Note: the PDK is modified. The flow below ran on IHP SG13G2 with a modified .lib file, in which the cells' delays, pin capacitances and power were randomly rescaled. The results are therefore not those of the original IHP SG13G2. The other PDK files (.lef, .gds, wire RC) are unchanged.

===== config.mk =====
export PLATFORM = ihp-sg13g2
export DESIGN_NAME = rtc_time_poller
export DESIGN_NICKNAME = d
export VERILOG_FILES = /design/src/rtl/rtc_time_poller.sv
export SDC_FILE = /design/constraint.sdc
export NUM_CORES = 1
export LEC_CHECK = 0
export ABC_AREA = 0
export BUFFER_PORTS_ARGS = -buffer_cell sg13g2_buf_2
export CAP_MARGIN = 25
export CORE_ASPECT_RATIO = 1.75
export CORE_MARGIN = 35
export CORE_UTILIZATION = 59
export DETAILED_ROUTE_END_ITERATION = 16
export HOLD_SLACK_MARGIN = 0.1
export LIB_FILES = /design/modified/sg13g2_stdcell_typ_1p20V_25C.lib
export PLACE_DENSITY = 0.88
export SETUP_SLACK_MARGIN = 0.5
export SLEW_MARGIN = 10
export SYNTH_ARGS = -nofsm -noshare
export SYNTH_HDL_FRONTEND = slang
export SYNTH_SLANG_ARGS = --single-unit

===== constraint.sdc =====
create_clock -name clock -period 2 [get_ports clock]
set_input_delay 0.1 -clock clock [delete_from_list [all_inputs] [get_ports clock]]
set_output_delay 0.1 -clock clock [all_outputs]
set_load 0.03 [all_outputs]

===== src/rtl/rtc_time_poller.sv =====
// rtc_time_poller: command stage for I2cMaster that polls a DS1307-style RTC.
// Periodically reads seconds/minutes/hours (registers 0..2) and presents them
// as registered BCD time; performs a four-byte time-set write on request.
// Ports:
//   clock, reset (async, active-low)
//   setTime/newSeconds/newMinutes/newHours : time-set request and values
//   seconds/minutes/hours/timeValid/clockHalted : last successfully read time
//   setDone : one-cycle pulse on write completion
//   errorCount : saturating count of failed transactions
//   i2c* : command/handshake interface to I2cMaster
module rtc_time_poller #(
  parameter int unsigned ClockFrequency     = 24_000_000,
  parameter int unsigned PollPeriodMs       = 100,
  parameter logic [6:0]  RtcAddress         = 7'h68,
  parameter int unsigned ReadyTimeoutCycles = 2_400_000
) (
  input  logic        clock,
  input  logic        reset,
  input  logic        setTime,
  input  logic [6:0]  newSeconds,
  input  logic [6:0]  newMinutes,
  input  logic [5:0]  newHours,
  output logic [6:0]  seconds,
  output logic [6:0]  minutes,
  output logic [5:0]  hours,
  output logic        timeValid,
  output logic        clockHalted,
  output logic        setDone,
  output logic [7:0]  errorCount,
  output logic        i2cStart,
  output logic [6:0]  i2cAddress,
  output logic [2:0]  i2cNrOfBytesToSend,
  output logic [31:0] i2cBytesToSend,
  output logic [1:0]  i2cNrOfBytesToRead,
  input  logic [23:0] i2cBytesToRead,
  input  logic        i2cReady,
  input  logic        i2cClockStretchTimeoutReached
);

  localparam int unsigned PeriodCycles = ClockFrequency / 1000 * PollPeriodMs;
  localparam int unsigned PeriodW      = $clog2(PeriodCycles + 1);
  localparam int unsigned TimeoutW     = $clog2(ReadyTimeoutCycles + 1);

  typedef enum logic [2:0] {
    StIdle,
    StLaunchRead,
    StLaunchWrite,
    StWaitBusy,
    StWaitDone,
    StFail
  } state_e;

  state_e              state_q, state_d;
  logic [PeriodW-1:0]  period_q, period_d;
  logic [TimeoutW-1:0] tmo_q, tmo_d;
  logic                poll_due_q, poll_due_d;
  logic                set_pend_q, set_pend_d;
  logic                op_write_q, op_write_d;
  logic [6:0]          new_sec_q, new_sec_d;
  logic [6:0]          new_min_q, new_min_d;
  logic [5:0]          new_hr_q, new_hr_d;
  logic [6:0]          sec_q, sec_d;
  logic [6:0]          min_q, min_d;
  logic [5:0]          hr_q, hr_d;
  logic                valid_q, valid_d;
  logic                halted_q, halted_d;
  logic                set_done_q, set_done_d;
  logic [7:0]          err_q, err_d;
  logic                start_q, start_d;
  logic [2:0]          nsend_q, nsend_d;
  logic [1:0]          nread_q, nread_d;
  logic [31:0]         bytes_q, bytes_d;

  logic wrap;
  logic tmo_hit;
  logic write_ok;

  // Bits of the read bytes that carry no time information.
  logic unused_rd_bits;
  assign unused_rd_bits = ^{i2cBytesToRead[23:22], i2cBytesToRead[15]};

  assign wrap    = (period_q == PeriodW'(PeriodCycles - 1));
  assign tmo_hit = (tmo_q == TimeoutW'(ReadyTimeoutCycles - 1));

  // State and output registers.
  always_ff @(posedge clock or negedge reset) begin
    if (!reset) begin
      state_q    <= StIdle;
      period_q   <= '0;
      tmo_q      <= '0;
      poll_due_q <= 1'b0;
      set_pend_q <= 1'b0;
      op_write_q <= 1'b0;
      new_sec_q  <= '0;
      new_min_q  <= '0;
      new_hr_q   <= '0;
      sec_q      <= '0;
      min_q      <= '0;
      hr_q       <= '0;
      valid_q    <= 1'b0;
      halted_q   <= 1'b0;
      set_done_q <= 1'b0;
      err_q      <= '0;
      start_q    <= 1'b0;
      nsend_q    <= '0;
      nread_q    <= '0;
      bytes_q    <= '0;
    end else begin
      state_q    <= state_d;
      period_q   <= period_d;
      tmo_q      <= tmo_d;
      poll_due_q <= poll_due_d;
      set_pend_q <= set_pend_d;
      op_write_q <= op_write_d;
      new_sec_q  <= new_sec_d;
      new_min_q  <= new_min_d;
      new_hr_q   <= new_hr_d;
      sec_q      <= sec_d;
      min_q      <= min_d;
      hr_q       <= hr_d;
      valid_q    <= valid_d;
      halted_q   <= halted_d;
      set_done_q <= set_done_d;
      err_q      <= err_d;
      start_q    <= start_d;
      nsend_q    <= nsend_d;
      nread_q    <= nread_d;
      bytes_q    <= bytes_d;
    end
  end

  // Next-state and output logic.
  always_comb begin
    state_d    = state_q;
    period_d   = wrap ? '0 : period_q + PeriodW'(1);
    poll_due_d = poll_due_q | wrap;
    set_pend_d = set_pend_q;
    op_write_d = op_write_q;
    new_sec_d  = new_sec_q;
    new_min_d  = new_min_q;
    new_hr_d   = new_hr_q;
    sec_d      = sec_q;
    min_d      = min_q;
    hr_d       = hr_q;
    valid_d    = valid_q;
    halted_d   = halted_q;
    set_done_d = 1'b0;
    err_d      = err_q;
    start_d    = 1'b0;
    nsend_d    = nsend_q;
    nread_d    = nread_q;
    bytes_d    = bytes_q;
    write_ok   = 1'b0;

    case (state_q)
      StIdle: begin
        if (set_pend_q) begin
          state_d    = StLaunchWrite;
          op_write_d = 1'b1;
        end else if (poll_due_q) begin
          state_d    = StLaunchRead;
          op_write_d = 1'b0;
          // A wrap landing on the launch cycle is a new poll, keep it.
          poll_due_d = wrap;
        end
      end
      StLaunchRead, StLaunchWrite: begin
        if (i2cReady) begin
          start_d = 1'b1;
          state_d = StWaitBusy;
        end else if (tmo_hit) begin
          state_d = StFail;
        end
      end
      StWaitBusy: begin
        if (!i2cReady) begin
          state_d = StWaitDone;
        end else if (tmo_hit) begin
          state_d = StFail;
        end
      end
      StWaitDone: begin
        if (i2cReady) begin
          if (i2cClockStretchTimeoutReached) begin
            state_d = StFail;
          end else if (op_write_q) begin
            set_done_d = 1'b1;
            write_ok   = 1'b1;
            state_d    = StIdle;
          end else begin
            sec_d    = i2cBytesToRead[6:0];
            halted_d = i2cBytesToRead[7];
            min_d    = i2cBytesToRead[14:8];
            hr_d     = i2cBytesToRead[21:16];
            valid_d  = 1'b1;
            state_d  = StIdle;
          end
        end else if (tmo_hit) begin
          state_d = StFail;
        end
      end
      StFail: begin
        err_d   = (err_q == 8'hFF) ? err_q : err_q + 8'd1;
        state_d = StIdle;
      end
      default: state_d = StIdle;
    endcase

    // Setup follows the launch state so it is stable on the start strobe.
    if (state_d == StLaunchRead) begin
      nsend_d = 3'd1;
      nread_d = 2'd3;
      bytes_d = 32'h0000_0000;
    end else if (state_d == StLaunchWrite) begin
      nsend_d = 3'd4;
      nread_d = 2'd0;
      bytes_d = {2'b00, new_hr_q, 1'b0, new_min_q, 1'b0, new_sec_q, 8'h00};
    end

    // A fresh request always wins over the clear from a completing write.
    if (setTime) begin
      set_pend_d = 1'b1;
      new_sec_d  = newSeconds;
      new_min_d  = newMinutes;
      new_hr_d   = newHours;
    end else if (write_ok) begin
      set_pend_d = 1'b0;
    end

    tmo_d = (state_d != state_q) ? '0 : tmo_q + TimeoutW'(1);
  end

  assign seconds            = sec_q;
  assign minutes            = min_q;
  assign hours              = hr_q;
  assign timeValid          = valid_q;
  assign clockHalted        = halted_q;
  assign setDone            = set_done_q;
  assign errorCount         = err_q;
  assign i2cStart           = start_q;
  assign i2cAddress         = RtcAddress;
  assign i2cNrOfBytesToSend = nsend_q;
  assign i2cBytesToSend     = bytes_q;
  assign i2cNrOfBytesToRead = nread_q;

endmodule


===== ihp-sg13g2_excerpts/config.mk =====
# Excerpt of ihp-sg13g2/config.mk
# The design's config.mk overrides what is set with ?=.
export DONT_USE_CELLS += \
sg13g2_lgcp_1 \
sg13g2_sighold \
sg13g2_slgcp_1 \
sg13g2_dfrbp_2
export IO_PLACER_V ?= Metal2
export IO_PLACER_H ?= Metal3
export CORE_MARGIN ?= 17.5
export PLACE_DENSITY ?= 0.65
export MIN_ROUTING_LAYER    ?= Metal2
export MAX_ROUTING_LAYER    ?= Metal5

===== ihp-sg13g2_excerpts/tech.lef =====
# Excerpt of ihp-sg13g2/lef/sg13g2_tech.lef
LAYER Metal1
  TYPE ROUTING ;
  DIRECTION HORIZONTAL ;
  PITCH 0.42 ;
  WIDTH 0.16 ;
END Metal1
LAYER Metal2
  TYPE ROUTING ;
  DIRECTION VERTICAL ;
  PITCH 0.48 ;
  WIDTH 0.20 ;
END Metal2
LAYER Metal3
  TYPE ROUTING ;
  DIRECTION HORIZONTAL ;
  PITCH 0.42 ;
  WIDTH 0.20 ;
END Metal3
LAYER Metal4
  TYPE ROUTING ;
  DIRECTION VERTICAL ;
  PITCH 0.48 ;
  WIDTH 0.20 ;
END Metal4
LAYER Metal5
  TYPE ROUTING ;
  DIRECTION HORIZONTAL ;
  PITCH 0.42 ;
  WIDTH 0.20 ;
END Metal5
# Excerpt of ihp-sg13g2/lef/sg13g2_stdcell.lef
SITE CoreSite
  CLASS CORE ;
  SIZE 0.48 BY 3.78 ;
END CoreSite

===== ihp-sg13g2_excerpts/setRC.tcl =====
# Excerpt of ihp-sg13g2/setRC.tcl
# kohm/um and pF/um, for estimates until the routed wires are extracted.
set_layer_rc -layer Metal2 -resistance 2.53519E-03 -capacitance 1.69121E-04
set_layer_rc -layer Metal3 -resistance 1.54329E-03 -capacitance 1.82832E-04
set_layer_rc -layer Metal4 -resistance 6.31424E-04 -capacitance 1.66454E-04
set_layer_rc -layer Metal5 -resistance 6.84051E-04 -capacitance 8.57431E-05
set_wire_rc -signal -resistance 2.07259E-03 -capacitance 1.73072E-04
set_wire_rc -clock -resistance 2.48603E-03 -capacitance 1.44812E-04

===== ihp-sg13g2_excerpts/modified/cells.lib =====
/* Modified .lib (not the original IHP SG13G2 values) */
/* An excerpt, not the whole library; the values are the modified ones that the flow read. It holds,
   for a selection of cell families, the type with the most total area after synthesis of run 1.
   Some cells of the worst setup path after synthesis of run 1 are included. Delay tables are given
   for some arcs of that path, cut to the rows and columns near its slews and loads. Of an arc's
   conditions, only those that set its delay on the path are kept. Further tables are examples, with
   their first few index points only. Everything else is left out. */
/* /design/modified/sg13g2_stdcell_typ_1p20V_25C.lib (modified) */
library (sg13g2_stdcell_typ_1p20V_25C) {
  delay_model : table_lookup;
  capacitive_load_unit (1,pf);
  leakage_power_unit : "1pW";
  time_unit : "1ns";
  voltage_unit : "1V";
  input_threshold_pct_fall : 50;
  input_threshold_pct_rise : 50;
  nom_voltage : 1.2;
  output_threshold_pct_fall : 50;
  output_threshold_pct_rise : 50;
  slew_lower_threshold_pct_fall : 20;
  slew_lower_threshold_pct_rise : 20;
  slew_upper_threshold_pct_fall : 80;
  slew_upper_threshold_pct_rise : 80;
  power_lut_template (POWER_7x7ds1) {
    variable_1 : input_transition_time;
    variable_2 : total_output_net_capacitance;
  }
  lu_table_template (TIMING_DELAY_7x7ds1) {
    variable_1 : input_net_transition;
    variable_2 : total_output_net_capacitance;
  }
  power_lut_template (passive_POWER_7x1ds1) {
    variable_1 : input_transition_time;
  }
  cell (sg13g2_a221oi_1) {
    area : 14.5152;
    cell_leakage_power : 192.584;
    pin (Y) {
      direction : "output";
      function : "!((A1*A2)+(B1*B2)+C1)";
      timing () {
        related_pin : "A2";
        timing_sense : negative_unate;
        timing_type : combinational;
        when : "(A1 * B1 * !B2 * !C1)";
        cell_rise (TIMING_DELAY_7x7ds1) {
          index_1 ("0.0186, 0.0966");
          index_2 ("0.001, 0.0234, 0.039");
          values ( \
            "0.0842209, 0.225978, 0.323411", \
            "0.10571, 0.24836, 0.34594" \
          );
        }
      }
    }
    pin (A1) {
      direction : "input";
      capacitance : 0.00264023;
    }
    pin (A2) {
      direction : "input";
      capacitance : 0.0026722;
    }
    pin (B1) {
      direction : "input";
      capacitance : 0.00260283;
    }
    pin (B2) {
      direction : "input";
      capacitance : 0.00268833;
    }
    pin (C1) {
      direction : "input";
      capacitance : 0.00254175;
    }
  }
  cell (sg13g2_and2_1) {
    area : 9.072;
    cell_leakage_power : 224.304;
    pin (X) {
      direction : "output";
      function : "(A*B)";
    }
    pin (A) {
      direction : "input";
      capacitance : 0.00320363;
    }
    pin (B) {
      direction : "input";
      capacitance : 0.00319551;
    }
  }
  cell (sg13g2_and4_2) {
    area : 16.3296;
    pin (X) {
      direction : "output";
      function : "(A*B*C*D)";
      timing () {
        related_pin : "D";
        timing_sense : positive_unate;
        timing_type : combinational;
        cell_rise (TIMING_DELAY_7x7ds1) {
          index_1 ("0.0186, 0.0966");
          index_2 ("0.001, 0.0468, 0.078");
          values ( \
            "0.16967, 0.26961, 0.317586", \
            "0.198566, 0.298883, 0.347176" \
          );
        }
      }
    }
    pin (A) {
      direction : "input";
      capacitance : 0.00299082;
    }
    pin (B) {
      direction : "input";
      capacitance : 0.00314065;
    }
    pin (C) {
      direction : "input";
      capacitance : 0.00313789;
    }
    pin (D) {
      direction : "input";
      capacitance : 0.00314635;
    }
  }
  cell (sg13g2_buf_1) {
    area : 7.2576;
    cell_leakage_power : 118.039;
    pin (X) {
      direction : "output";
      function : "A";
    }
    pin (A) {
      direction : "input";
      capacitance : 0.00262553;
    }
  }
  cell (sg13g2_buf_2) {
    area : 9.072;
    pin (X) {
      direction : "output";
      function : "A";
      timing () {
        related_pin : "A";
        timing_sense : positive_unate;
        timing_type : combinational;
        cell_rise (TIMING_DELAY_7x7ds1) {
          index_1 ("0.0186, 0.0966");
          index_2 ("0.001, 0.0468");
          values ( \
            "0.0420512, 0.0946515", \
            "0.0701313, 0.123542" \
          );
        }
      }
    }
    pin (A) {
      direction : "input";
      capacitance : 0.00303834;
    }
  }
  cell (sg13g2_dfrbpq_1) {
    area : 48.9888;
    cell_leakage_power : 576.883;
    pin (Q) {
      direction : "output";
      function : "IQ";
      timing () {
        related_pin : "CLK";
        timing_sense : non_unate;
        timing_type : rising_edge;
        cell_rise (TIMING_DELAY_7x7ds1) {
          index_1 ("0.0186, 0.0966");
          index_2 ("0.001, 0.0234");
          values ( \
            "0.15006, 0.212694", \
            "0.186128, 0.249314" \
          );
        }
      }
    }
    pin (CLK) {
      direction : "input";
      capacitance : 0.00290816;
      internal_power () {
        rise_power (passive_POWER_7x1ds1) {
          index_1 ("0.0186, 0.0966");
          values ( \
            "0.00872697, 0.0084218" \
          );
        }
      }
    }
    pin (D) {
      direction : "input";
      capacitance : 0.0014906;
    }
    pin (RESET_B) {
      direction : "input";
      capacitance : 0.00534099;
    }
    ff (IQ,IQN) {
      clear : "RESET_B'";
      clocked_on : "CLK";
      next_state : "D";
    }
  }
  cell (sg13g2_inv_1) {
    area : 5.4432;
    cell_leakage_power : 66.1534;
    pin (Y) {
      direction : "output";
      function : "!(A)";
      timing () {
        related_pin : "A";
        timing_sense : negative_unate;
        timing_type : combinational;
        cell_rise (TIMING_DELAY_7x7ds1) {
          index_1 ("0.0186, 0.0966, 0.174");
          index_2 ("0.001, 0.0234");
          values ( \
            "0.0133671, 0.055183", \
            "0.0258917, 0.0827964", \
            "0.0321485, 0.10467" \
          );
        }
      }
    }
    pin (A) {
      direction : "input";
      capacitance : 0.00240866;
    }
  }
  cell (sg13g2_mux2_1) {
    area : 18.144;
    cell_leakage_power : 426.166;
    pin (X) {
      direction : "output";
      function : "(!S*A0)+(S*A1)";
      timing () {
        related_pin : "A0";
        timing_sense : positive_unate;
        timing_type : combinational;
        cell_rise (TIMING_DELAY_7x7ds1) {
          index_1 ("0.0186, 0.0966, 0.174");
          index_2 ("0.001, 0.0234, 0.039");
          values ( \
            "0.0521009, 0.0986729, 0.127947", \
            "0.0755211, 0.122313, 0.15165", \
            "0.0914583, 0.138839, 0.16827" \
          );
        }
      }
      internal_power () {
        related_pin : "S";
        rise_power (POWER_7x7ds1) {
          index_1 ("0.0186, 0.0966, 0.174");
          index_2 ("0.001, 0.0234, 0.039");
          values ( \
            "0.00626297, 0.00652559, 0.00654456", \
            "0.00619995, 0.00644924, 0.00648954", \
            "0.00617842, 0.00637886, 0.00642137" \
          );
        }
      }
    }
    pin (A0) {
      direction : "input";
      capacitance : 0.00261372;
    }
    pin (A1) {
      direction : "input";
      capacitance : 0.00271153;
    }
    pin (S) {
      direction : "input";
      capacitance : 0.00474729;
    }
  }
  cell (sg13g2_nand3_1) {
    area : 9.072;
    cell_leakage_power : 115.956;
    pin (Y) {
      direction : "output";
      function : "!(A*B*C)";
    }
    pin (A) {
      direction : "input";
      capacitance : 0.00293737;
    }
    pin (B) {
      direction : "input";
      capacitance : 0.00306968;
    }
    pin (C) {
      direction : "input";
      capacitance : 0.00303875;
    }
  }
  cell (sg13g2_nand4_1) {
    area : 10.8864;
    pin (Y) {
      direction : "output";
      function : "!(A*B*C*D)";
      timing () {
        related_pin : "B";
        timing_sense : negative_unate;
        timing_type : combinational;
        cell_fall (TIMING_DELAY_7x7ds1) {
          index_1 ("0.0186, 0.0966");
          index_2 ("0.001, 0.0234");
          values ( \
            "0.0633886, 0.221786", \
            "0.086423, 0.25029" \
          );
        }
      }
    }
    pin (A) {
      direction : "input";
      capacitance : 0.00292845;
    }
    pin (B) {
      direction : "input";
      capacitance : 0.00307055;
    }
    pin (C) {
      direction : "input";
      capacitance : 0.00308965;
    }
    pin (D) {
      direction : "input";
      capacitance : 0.00305933;
    }
  }
  cell (sg13g2_nor2_1) {
    area : 7.2576;
    cell_leakage_power : 160.872;
    pin (Y) {
      direction : "output";
      function : "!(A+B)";
      timing () {
        related_pin : "A";
        timing_sense : negative_unate;
        timing_type : combinational;
        cell_fall (TIMING_DELAY_7x7ds1) {
          index_1 ("0.0186, 0.0966");
          index_2 ("0.001, 0.0234");
          values ( \
            "0.0171, 0.0521285", \
            "0.034977, 0.083808" \
          );
        }
      }
    }
    pin (A) {
      direction : "input";
      capacitance : 0.00261498;
    }
    pin (B) {
      direction : "input";
      capacitance : 0.00251039;
    }
  }
  cell (sg13g2_o21ai_1) {
    area : 9.072;
    cell_leakage_power : 132.972;
    pin (Y) {
      direction : "output";
      function : "!((A1+A2)*B1)";
      timing () {
        related_pin : "A1";
        timing_sense : negative_unate;
        timing_type : combinational;
        cell_rise (TIMING_DELAY_7x7ds1) {
          index_1 ("0.0186, 0.0966, 0.174");
          index_2 ("0.001, 0.0234, 0.039");
          values ( \
            "0.0414417, 0.138649, 0.20521", \
            "0.0591159, 0.15874, 0.225477", \
            "0.0706081, 0.175934, 0.242915" \
          );
        }
      }
    }
    pin (A1) {
      direction : "input";
      capacitance : 0.00323669;
    }
    pin (A2) {
      direction : "input";
      capacitance : 0.00320698;
    }
    pin (B1) {
      direction : "input";
      capacitance : 0.00308124;
    }
  }
  cell (sg13g2_or2_1) {
    area : 9.072;
    cell_leakage_power : 175.789;
    pin (X) {
      direction : "output";
      function : "(A+B)";
    }
    pin (A) {
      direction : "input";
      capacitance : 0.00266625;
    }
    pin (B) {
      direction : "input";
      capacitance : 0.00248089;
    }
  }
  cell (sg13g2_or4_1) {
    area : 14.5152;
    pin (X) {
      direction : "output";
      function : "(A+B+C+D)";
      timing () {
        related_pin : "A";
        timing_sense : positive_unate;
        timing_type : combinational;
        cell_rise (TIMING_DELAY_7x7ds1) {
          index_1 ("0.0186, 0.0966, 0.174");
          index_2 ("0.001, 0.0234");
          values ( \
            "0.063497, 0.12896", \
            "0.103992, 0.169311", \
            "0.131975, 0.198455" \
          );
        }
      }
    }
    pin (A) {
      direction : "input";
      capacitance : 0.00279488;
    }
    pin (B) {
      direction : "input";
      capacitance : 0.00269692;
    }
    pin (C) {
      direction : "input";
      capacitance : 0.00266154;
    }
    pin (D) {
      direction : "input";
      capacitance : 0.00257287;
    }
  }
  cell (sg13g2_tiehi) {
    area : 7.2576;
    cell_leakage_power : 66.1954;
    pin (L_HI) {
      direction : "output";
      function : "1";
    }
  }
  cell (sg13g2_xnor2_1) {
    area : 14.5152;
    cell_leakage_power : 200.61;
    pin (Y) {
      direction : "output";
      function : "!(A^B)";
      timing () {
        related_pin : "A";
        timing_sense : non_unate;
        timing_type : combinational;
        cell_rise (TIMING_DELAY_7x7ds1) {
          index_1 ("0.0186, 0.0966");
          index_2 ("0.001, 0.0234, 0.039");
          values ( \
            "0.0467806, 0.160317, 0.237658", \
            "0.0704665, 0.187981, 0.265636" \
          );
        }
      }
      internal_power () {
        related_pin : "B";
        rise_power (POWER_7x7ds1) {
          index_1 ("0.0186, 0.0966");
          index_2 ("0.001, 0.0234");
          values ( \
            "0.00811375, 0.00808003", \
            "0.00776982, 0.00793062" \
          );
        }
      }
    }
    pin (A) {
      direction : "input";
      capacitance : 0.00522826;
    }
    pin (B) {
      direction : "input";
      capacitance : 0.00473213;
    }
  }
}

(results with the modified .lib)
---- Use of the excerpt's cells after synthesis of run 1 ----
instances and area
  library cell                   number  total area (µm²)
  dfrbpq_1                       124     6074.6
  mux2_1                         62      1124.9
  xnor2_1                        28      406.4
  nor2_1                         43      312.1
  buf_1                          36      261.3
  and2_1                         27      244.9
  nand3_1                        20      181.4
  nand4_1                        9       98.0
  inv_1                          15      81.6
  o21ai_1                        9       81.6
  or2_1                          8       72.6
  a221oi_1                       4       58.1
  buf_2                          3       27.2
  and4_2                         1       16.3
  or4_1                          1       14.5
  tiehi                          1       7.3
  types not in the excerpt (20)  95      1132.1
  total                          486     10195.1

---- Slew, load and delay along the worst setup path after synthesis of run 1 ----
No wires, ideal clock.
launch
  kind .................................... register -> register
  launch clock arrival .................... 0.0000 ns
arc by arc
  library cell  arc     edges       input transition (ns)  load (pF)  arc delay (ns)  output arrival (ns)
  dfrbpq_1      CLK->Q  rise->rise  0.0000                 0.0182     0.1894          0.1894
  and4_2        D->X    rise->rise  0.0797                 0.0096     0.2111          0.4005
  nand4_1       B->Y    rise->fall  0.0555                 0.0097     0.1370          0.5375
  or3_1         C->X    fall->fall  0.1290                 0.0084     0.1655          0.7030
  a221oi_1      A2->Y   fall->rise  0.0486                 0.0028     0.1040          0.8070
  or4_1         A->X    rise->rise  0.0748                 0.0031     0.0988          0.9058
  buf_2         A->X    rise->rise  0.0262                 0.0254     0.0728          0.9786
  buf_8         A->X    rise->rise  0.0469                 0.0259     0.0595          1.0381
  nor2_1        A->Y    rise->fall  0.0207                 0.0015     0.0184          1.0565
end of the path
  data arrival time ....................... 1.0565 ns
  data required time ...................... 1.8888 ns
  setup slack ............................. 0.8323 ns

(results with the modified .lib)
==> results of run 1 <==
## cell families after synthesis
group | synth area share, %
buffers and inverters | 5.197
flip-flops | 59.58
XOR/XNOR | 6.692
AO/OA/AOI/OAI | 2.135
other | 0.1424
multiplexers | 11.03
AND/OR/NAND/NOR | 15.22
## how the worst max path moves through the flow
| stage | from | end | slack, ns |
|---|---|---|---|
| floorplan | tmo_q[9] | tmo_q[18] | 0.83 |
| CTS | tmo_q[0] | tmo_q[19] | 0.50 |
| global route | tmo_q[9] | tmo_q[19] | 0.50 |
| finish | tmo_q[9] | tmo_q[2] | 0.59 |
| detailed placement | tmo_q[0] | i2cBytesToSend[21] | 0.42 |
| global placement | tmo_q[0] | i2cBytesToSend[21] | 0.46 |
## routing by layer
metal	track usage (%)	wire length, um	part of all wire, %	vias to the layer above
Metal2	17.80	11250	52	1993
Metal1	-	-	-	2133
Metal5	0	0	0	-
Metal3	11.23	9957	46	108
Metal4	0.07564	571	2.6	0
## synthesized netlist by cell type (2+ instances only)
| master | instances | share of area [%] |
|---|---|---|
| sg13g2_dfrbpq_1 | 124 | 60 |
| sg13g2_mux2_1 | 62 | 11 |
| sg13g2_nor2_1 | 43 | 3.1 |
| sg13g2_buf_1 | 36 | 2.6 |
| sg13g2_xnor2_1 | 28 | 4.0 |
| sg13g2_and2_1 | 27 | 2.4 |
| sg13g2_nand3_1 | 20 | 1.8 |
| sg13g2_xor2_1 | 19 | 2.7 |
| sg13g2_nand2_1 | 17 | 1.2 |
| sg13g2_inv_1 | 15 | 0.80 |
| sg13g2_nor3_1 | 11 | 0.98 |
| sg13g2_nand4_1 | 9 | 0.96 |
| sg13g2_o21ai_1 | 9 | 0.80 |
| sg13g2_or2_1 | 8 | 0.71 |
| sg13g2_and4_1 | 7 | 1.0 |
| sg13g2_nand2b_1 | 7 | 0.62 |
| sg13g2_nor2b_1 | 7 | 0.62 |
| sg13g2_a21oi_1 | 6 | 0.53 |
| sg13g2_a221oi_1 | 4 | 0.57 |
| sg13g2_and3_1 | 3 | 0.37 |
| sg13g2_buf_2 | 3 | 0.27 |
| sg13g2_nor4_1 | 3 | 0.32 |
| sg13g2_buf_16 | 2 | 0.89 |
| sg13g2_buf_8 | 2 | 0.46 |
| sg13g2_nand3b_1 | 2 | 0.25 |
| sg13g2_or3_1 | 2 | 0.25 |
## cell usage in the layout (no fill, tap or decap), types with 4 or more instances in the layout
cell,instances
sg13g2_dlygate4sd3_1,49
sg13g2_buf_1,37
sg13g2_buf_2,106
sg13g2_and4_1,7
sg13g2_nand4_1,9
sg13g2_inv_1,15
sg13g2_buf_16,16
sg13g2_xnor2_1,28
sg13g2_buf_8,33
sg13g2_mux2_1,62
sg13g2_or2_1,8
sg13g2_nand2_1,17
sg13g2_xor2_1,19
sg13g2_dfrbpq_1,124
sg13g2_nand3_1,20
sg13g2_and2_1,27
sg13g2_a21oi_1,6
sg13g2_tielo,17
sg13g2_nor2b_1,7
sg13g2_o21ai_1,9
sg13g2_nor2_1,43
sg13g2_nor3_1,11
sg13g2_nand2b_1,7
sg13g2_a221oi_1,4
## power by group
part / internal (mW) / switching (mW) / total (mW)
Combinational: 0.614 / 0.869 / 1.48
Sequential: 3.02 / 0.152 / 3.17
Clock: 2.54 / 0.991 / 3.54
## registers in the layout, summed over array words and instances, names as in the netlist, 7 cells and up
name and count:
errorCount 8, i2cBytesToSend 20, minutes 7, new_min_q 7, new_sec_q 7, period_q 22, seconds 7, tmo_q 22
## tightest hold or removal path: stages
cell            delay (ns)
sg13g2_buf_2          0.08
sg13g2_buf_1          0.14
sg13g2_inv_1          0.06
sg13g2_o21ai_1        0.03
## through the flow
stage / util [%] / setup slack [ns] / instances / hold slack (ns)
2_1_floorplan: - / 0.8323 / 504 / 0.1931
3_3_place_gp: 65.77 / 0.4614 / 597 / 0.2433
3_5_place_dp: 65.77 / 0.4185 / 597 / 0.2437
4_1_cts: 79.86 / 0.5044 / 702 / 0.1505
5_1_grt: 79.96 / 0.4964 / 703 / 0.1577
6_report: 79.96 / 0.5860 / 703 / 0.1763
## timing repair
| item | CTS | global route |
|---|---|---|
| hold buffers | 49 | 0 |
| setup endpoints to repair | 22 | 19 |
| setup buffers | 3 | 1 |
| endpoints found under the hold margin | 49 | 0 |
| pin swaps | 1 | 3 |
| resized for setup | 0 | 1 |
## area by class of cell
cell class	count	area, um^2
repair buffers	190	2023
fillers	524	3371
flip-flops and latches	124	6075
inverters	16	88.91
clock buffers	53	1540
tie cells	20	145.2
multi-input cells	300	3576
==> run summary, run 1 <==
The flow ran to the end, but the final reports show violations. The checks that failed: fanout limit. The number of cells produced by synthesis is 486.

The kind of path behind the tightest hold check is in2reg. The signal on the critical path passes through and4_2 -> nand4_1 -> or3_1 -> a221oi_1 -> or4_1 -> buf_2 -> buf_1 -> nor2_1. The peak clock frequency supported by timing is 0.7072 GHz.

Tap insertion was completed with 0 tapcells. The required time reported for the critical path endpoint is 2.17 ns. The number of standard-cell rows in the floorplan came out at 45. The final number of max-transition violations came out at 0. The deepest clock path buffer count is 3. The clock arrives with 0.006745 ns of skew. IR analysis of the VDD net gives a maximum drop of 7.862 mV. The number of instances on the worst hold path is 4. The count of final setup violators came out at 0. The floorplan step defined a die boundary enclosing 41310 um^2. Broken down by cell family, the worst path's largest delay share belongs to simple AND/OR/NAND/NOR gates. The cell area after placement is between 10000 and 15000 um^2. Setup repair after global routing left no endpoint under its margin. The path depth of the worst reg2reg path came out at 8.

Power comes to 8.193 mW. The count of pins on the block boundary is approximately 130. The chip width is 169.4 um. For this run, the post-layout net count is between 700 and 800. The reported leakage power came out at between 400 and 500 nW.

Of the cells placed in the final design, the portion with a size suffix greater than 1 is 22.90%. The count of warnings emitted by yosys came out at 1. The total negative slack is 0 ns. The via total after detailed routing came out at 4234.

The final-report hold violation count came out at 0. The critical path runs through a total of 8 cells. The post-detailed-route wirelength per cell came out at 30.98 um. The critical path in this run is classified as reg2reg. The source-to-sink clock delay at the later pin of the worst-skew pair came out at 0.28 ns. The first TritonRoute pass finished after 4 iterations. The slew at the pin closest to its max-slew limit came out at 0.4544 ns. The maximum number of pins on one net before global-route repair came out at 17. The startpoint identified for the worst hold timing path is setTime.

The endpoint of the lowest-slack register-to-register path is tmo_q[2]. The signed area change from the synthesized netlist to the final layout came out at 31.91%. The post-layout instance area is 13450 um^2. The antenna diode instance count is 0.

The via count of the first global-routing pass is 4473. For hold timing, the worst endpoint is set_pend_q. The number of buffers inserted during clock tree synthesis came out at 49.

The half-perimeter wire length after placement is between 10 and 15 mm. The headroom to the max-slew limit came out at about four fifths. On the critical path, the stage with the largest delay is an instance of sg13g2_and4_2. The mean post-synth cell area is roughly 21 um^2.

The tree is rooted in a sg13g2_buf_8. The register clock-pin slew on the reported worst setup and hold paths came out at about 0.02 ns. The number of buffers and inverters on the critical path is 2. For this design the ratio of total power to cell area is 609.2 nW/um^2. The number of max-fanout violations in the final report came out at 1. The number of max-capacitance violations reported is 0.

The worst path uses 70.70% of the clock period. The global placement routability congestion came out at 0.5769. The height of the die is 243.9 um. The post-synth design cell area came out at 10200 um^2. The detailed router finished its first iteration with 220 violations.

The worst setup path is captured at a flop. The top fanout value on the critical path came out at 7. The first-pass GRT wire length is roughly 33 mm.

The critical path arrival came out at 1.58 ns. The remaining number of nets flagged by the antenna check after routing came out at 0. The time the worst path needs with I/O delays and setup came out at 1.414 ns. The setup slack of the worst register-to-register path is slightly below 0.6 ns. The number of antenna violations at the first check in global routing is 0. In the synthesized netlist the dominant register cell turns out to be sg13g2_dfrbpq_1. The residual overflow from global routing is 0. The number of remaining DRC errors came out at 0. CTS built an H-tree with a depth of 5. After synthesis, flip-flops and latches occupy between 50% and 60% of the total area. The placeable core region came out at around 17000 um^2. After synthesis the netlist holds a flip-flop and latch count of 124. TritonCTS built the clock tree. For this block, the routed nets add up to 21.78 mm of wire. STA classifies the critical path startpoint as a flop. The effective utilization at floorplan came out at around three fifths. The count of buffers from port buffering is around 100. The aggregate global-route resource usage came out at roughly 7%. CTS saw 124 sinks. The via density per instance came out at 6.023. The startpoint of the worst-slack reg-to-reg timing path is tmo_q[9]. The delay contributed by the slowest stage of the critical path is roughly 0.24 ns. The number of unique standard cell types used by synthesis is 36.
Power figures use the tool's default switching activity.
==> run 2, diff against run 1 <==
--- a/config.mk
+++ b/config.mk
@@ -10,11 +10,11 @@
 export CAP_MARGIN = 25
 export CORE_ASPECT_RATIO = 1.75
 export CORE_MARGIN = 35
-export CORE_UTILIZATION = 59
+export CORE_UTILIZATION = 50
 export DETAILED_ROUTE_END_ITERATION = 16
 export HOLD_SLACK_MARGIN = 0.1
 export LIB_FILES = /design/modified/sg13g2_stdcell_typ_1p20V_25C.lib
-export PLACE_DENSITY = 0.88
+export PLACE_DENSITY = 0.8
 export SETUP_SLACK_MARGIN = 0.5
 export SLEW_MARGIN = 10
 export SYNTH_ARGS = -nofsm -noshare
==> constraint.sdc (replaced) <==
create_clock -name clock -period 1.3 [get_ports clock]
set_input_delay 0.065 -clock clock [delete_from_list [all_inputs] [get_ports clock]]
set_output_delay 0.065 -clock clock [all_outputs]
set_load 0.03 [all_outputs]
(results with the modified .lib)
==> run summary, run 2 (synthesis results as in run 1) <==
The critical path depth came to 12 (was 8). The CTS H-tree depth came out at 5 (unchanged). The number of iterations in the first detailed-routing pass is 5 (was 4). The path depth of the worst reg2reg path came out at 12 (was 8). The via count of the first global-routing pass came to 4665 (was 4473).

The antenna diode instance count is 0 (unchanged). The most common cell type on the critical path is sg13g2_buf_1. The initial detailed-routing violation count came out at 303 (was 220). The placeable core region was 19910 um^2 (was 16820 um^2). The net switching power is 3.262 mW (was 2.012 mW). The internal portion of total power is 9.773 mW (was 6.181 mW). The total power draw came out at 13.04 mW (was 8.193 mW). The count of buffers from port buffering is 101 (unchanged). The via density per instance came out at 6.040 (was 6.023). The register clock-pin slew on the reported worst setup and hold paths is 0.02 ns (about the same). The well-tap cell count came out at 0 (unchanged). The CTS root buffer is sg13g2_buf_8 (unchanged). Status: finished with violations (unchanged). The number of standard-cell rows in the floorplan is 49 (was 45). The maximum clock skew at final layout came out at 0.01113 ns (was 0.006745 ns). The number of remaining DRC errors came out at 0 (unchanged). Setup repair after global routing missed its margin: true (was false). The highest signal layer in the routed design is Metal4 (unchanged).

The endpoint of the lowest-slack register-to-register path is state_q[0] (was tmo_q[2]). The source-to-sink clock delay at the later pin of the worst-skew pair is 0.28 ns (about the same). The setup slack of the worst register-to-register path is 0.05 ns (was 0.59 ns). The share of power burned in combinational logic came out at 20.0% (was 18.1%).

The number of buffers and inverters on the critical path came to 8 (was 2). The peak clock frequency supported by timing was 0.7976 GHz (was 0.7072 GHz). The top fanout value on the critical path came to 4 (was 7).

The minimum setup slack after placement came to -0.04404 ns (was 0.4185 ns). The peak supply drop is 12.86 mV (was 7.862 mV). The worst setup path endpoint is state_q[0] (was tmo_q[2]). The final core area utilization is 72.90% (was 79.96%). The aggregate global-route resource usage was 6.910% (was 7.100%). Failing checks: fanout limit (unchanged). The sequential cell fraction of total power is 37.7% (was 38.7%). The number of max-fanout violations in the final report is 1 (unchanged). The routed length on Metal2 is 13.90 mm (was 11.25 mm).

The most common cell after layout, fill and taps aside was sg13g2_buf_2 (was sg13g2_dfrbpq_1). The net count of the finished layout came out at 823 (was 750). The required time reported for the critical path endpoint came out at 1.47 ns (was 2.17 ns). The count of final setup violators is 0 (unchanged).

The clock share of power is 42.3% (was 43.2%). The cell at the slowest stage of the critical path was sg13g2_and4_2 (unchanged). The sum of Metal4 wire segment lengths after detailed routing is 1.015 mm (was 571 um). The height of the die came out at 258.9 um (was 243.9 um). The CTS tree is built (unchanged).

The critical path class is reg2reg (unchanged). The reported leakage power came out at 575.9 nW (was 412.6 nW). The remaining number of nets flagged by the antenna check after routing came out at 0 (unchanged).

The number of buffers inserted during clock tree synthesis came out at 49 (unchanged). The signed area change from the synthesized netlist to the final layout is 42.39% (was 31.91%). The type of destination of the critical path is a flop (unchanged). The top cell family by delay on the critical path is simple AND/OR/NAND/NOR gates (unchanged). The fraction of layout instances using a drive strength above 1 came out at 31.97% (was 22.90%). The slew at the pin closest to its max-slew limit came to 0.2208 ns (was 0.4544 ns). The ratio of total power to cell area is 898.0 nW/um^2 (was 609.2 nW/um^2).

The residual overflow from global routing came out at 0 (unchanged). The count of pins on the block boundary was 125 (unchanged). The CTS sink count came out at 124 (unchanged). The total negative slack came out at 0 ns (unchanged). The via total after detailed routing came out at 4723 (was 4234). The final-report hold violation count came out at 0 (unchanged). The maximum number of pins on one net before global-route repair came out at 17 (unchanged). The delay contributed by the slowest stage of the critical path came out at 0.20 ns (was 0.24 ns). The number of max-capacitance violations reported came out at 0 (unchanged).

The headroom to the max-slew limit came out at 91.19% (was 81.88%). The global placement routability congestion came out at 0.5681 (was 0.5769). The critical path arrival came out at 1.43 ns (was 1.58 ns). The chip width is 177.9 um (was 169.4 um). The half-perimeter wire length after placement is 15.62 mm (was 14.55 mm).

CP cell instances: and4_2 -> nand4_1 -> buf_2 -> or3_1 -> o21ai_1 -> buf_1 -> buf_1 -> buf_1 -> buf_1 -> buf_1 -> buf_1 -> buf_1 (was and4_2 -> nand4_1 -> or3_1 -> a221oi_1 -> or4_1 -> buf_2 -> buf_1 -> nor2_1). The overall die area is 46070 um^2 (was 41310 um^2). The deepest clock path buffer count is 3 (unchanged). The number of antenna violations at the first check in global routing is 0 (unchanged). The period utilization was 96.45% (was 70.70%). The sum of routed wire length over all layers came out at 24.73 mm (was 21.78 mm). The final number of max-transition violations came to 0 (unchanged). The startpoint type of the worst setup path is a flop (unchanged). The share of total power consumed by net switching came out at 25.03% (was 24.56%). The kind of path behind the tightest hold check is in2reg (unchanged).

The first-pass GRT wire length came out at 35.22 mm (was 32.67 mm). The effective utilization at floorplan is 51.19% (was 60.61%). Most frequent cells in the layout: sg13g2_buf_2 (129), sg13g2_dfrbpq_1 (99), sg13g2_buf_1 (73) (was sg13g2_dfrbpq_1 (124), sg13g2_buf_2 (106), sg13g2_mux2_1 (62)). The final setup slack of the worst path came out at 0.04619 ns (was 0.5860 ns). The beginning of the critical path is tmo_q[9] (unchanged). The startpoint of the worst-slack reg-to-reg timing path is tmo_q[9] (unchanged). The post-detailed-route wirelength per cell is 31.62 um (was 30.98 um). The total length of routed Metal3 wires is 9.812 mm (was 9.957 mm). The time the worst path needs with I/O delays and setup was 1.254 ns (was 1.414 ns).
## run 2: cell count changes in the layout (fill, tap and decap cells not counted), moves of 3 or more
cell	previous run	this run
sg13g2_buf_1	37	73
sg13g2_buf_16	16	19
sg13g2_buf_2	106	129
sg13g2_buf_8	33	43
sg13g2_dfrbpq_1	124	99
sg13g2_dfrbpq_2	0	25
sg13g2_inv_1	15	21
sg13g2_nand2_1	17	12
sg13g2_nand2_2	0	5
sg13g2_nor2_1	43	34
sg13g2_nor2_2	0	9
sg13g2_nor3_1	11	7
sg13g2_nor3_2	0	4
## run 2: area by class of cell
cell class	count	area, um^2
clock inverters	6	32.66
clock buffers	53	1540
flip-flops and latches	124	6120
repair buffers	263	2879
multi-input cells	300	3700
inverters	16	99.79
tie cells	20	145.2
fillers	724	5398
## run 2: what timing repair did
| action | 4_1_cts | 5_1_grt |
|---|---|---|
| setup endpoints to repair | 90 | 96 |
| setup buffers | 42 | 18 |
| resized for setup | 42 | 29 |
| hold buffers | 49 | 0 |
| gates cloned | 0 | 0 |
| hold endpoints to repair | 55 | 0 |
| pin swaps | 28 | 25 |
## run 2: worst min-delay path by stage
stage	startpoint	endpoint	slack, ns	cells after the start
floorplan	reset	clockHalted	0.16	0
global placement	newHours[2]	new_hr_q[2]	0.21	2
detailed placement	newMinutes[1]	new_min_q[1]	0.21	2
CTS	i2cClockStretchTimeoutReached	minutes[1]	0.11	5
global route	setTime	new_min_q[3]	0.13	3
finish	setTime	set_pend_q	0.12	4
## run 2: power groups by stage
stage / sequential, mW / combinational (mW) / clock [mW]
CTS: 4.90 / 2.49 / 5.53
finish: 4.92 / 2.60 / 5.52
global route: 4.96 / 2.81 / 5.73
detailed placement: 4.91 / 2.18 / 0
floorplan: 5.19 / 1.27 / 0
global placement: 4.88 / 2.11 / 0
## run 2: metrics by stage
| step | cells | hold slack (ns) | cell area [um^2] |
|---|---|---|---|
| finish | 782 | 0.1231 | 14520 |
| global route | 782 | 0.1280 | 14520 |
| global placement | 614 | 0.2081 | 11300 |
| CTS | 764 | 0.1071 | 14230 |
| detailed placement | 614 | 0.2098 | 11300 |
| floorplan | 504 | 0.1581 | 10410 |
## run 2: per-layer routing
layer	global-route usage (%)	vias to the layer above
Metal1	-	2289
Metal2	18.97	2255
Metal3	9.642	179
Metal4	0.04840	0
Metal5	0	-
## run 2: tightest hold or removal path, stage by stage
cell and delay (ns):
sg13g2_buf_2 0.08, sg13g2_buf_1 0.14, sg13g2_inv_1 0.05, sg13g2_o21ai_1 0.03
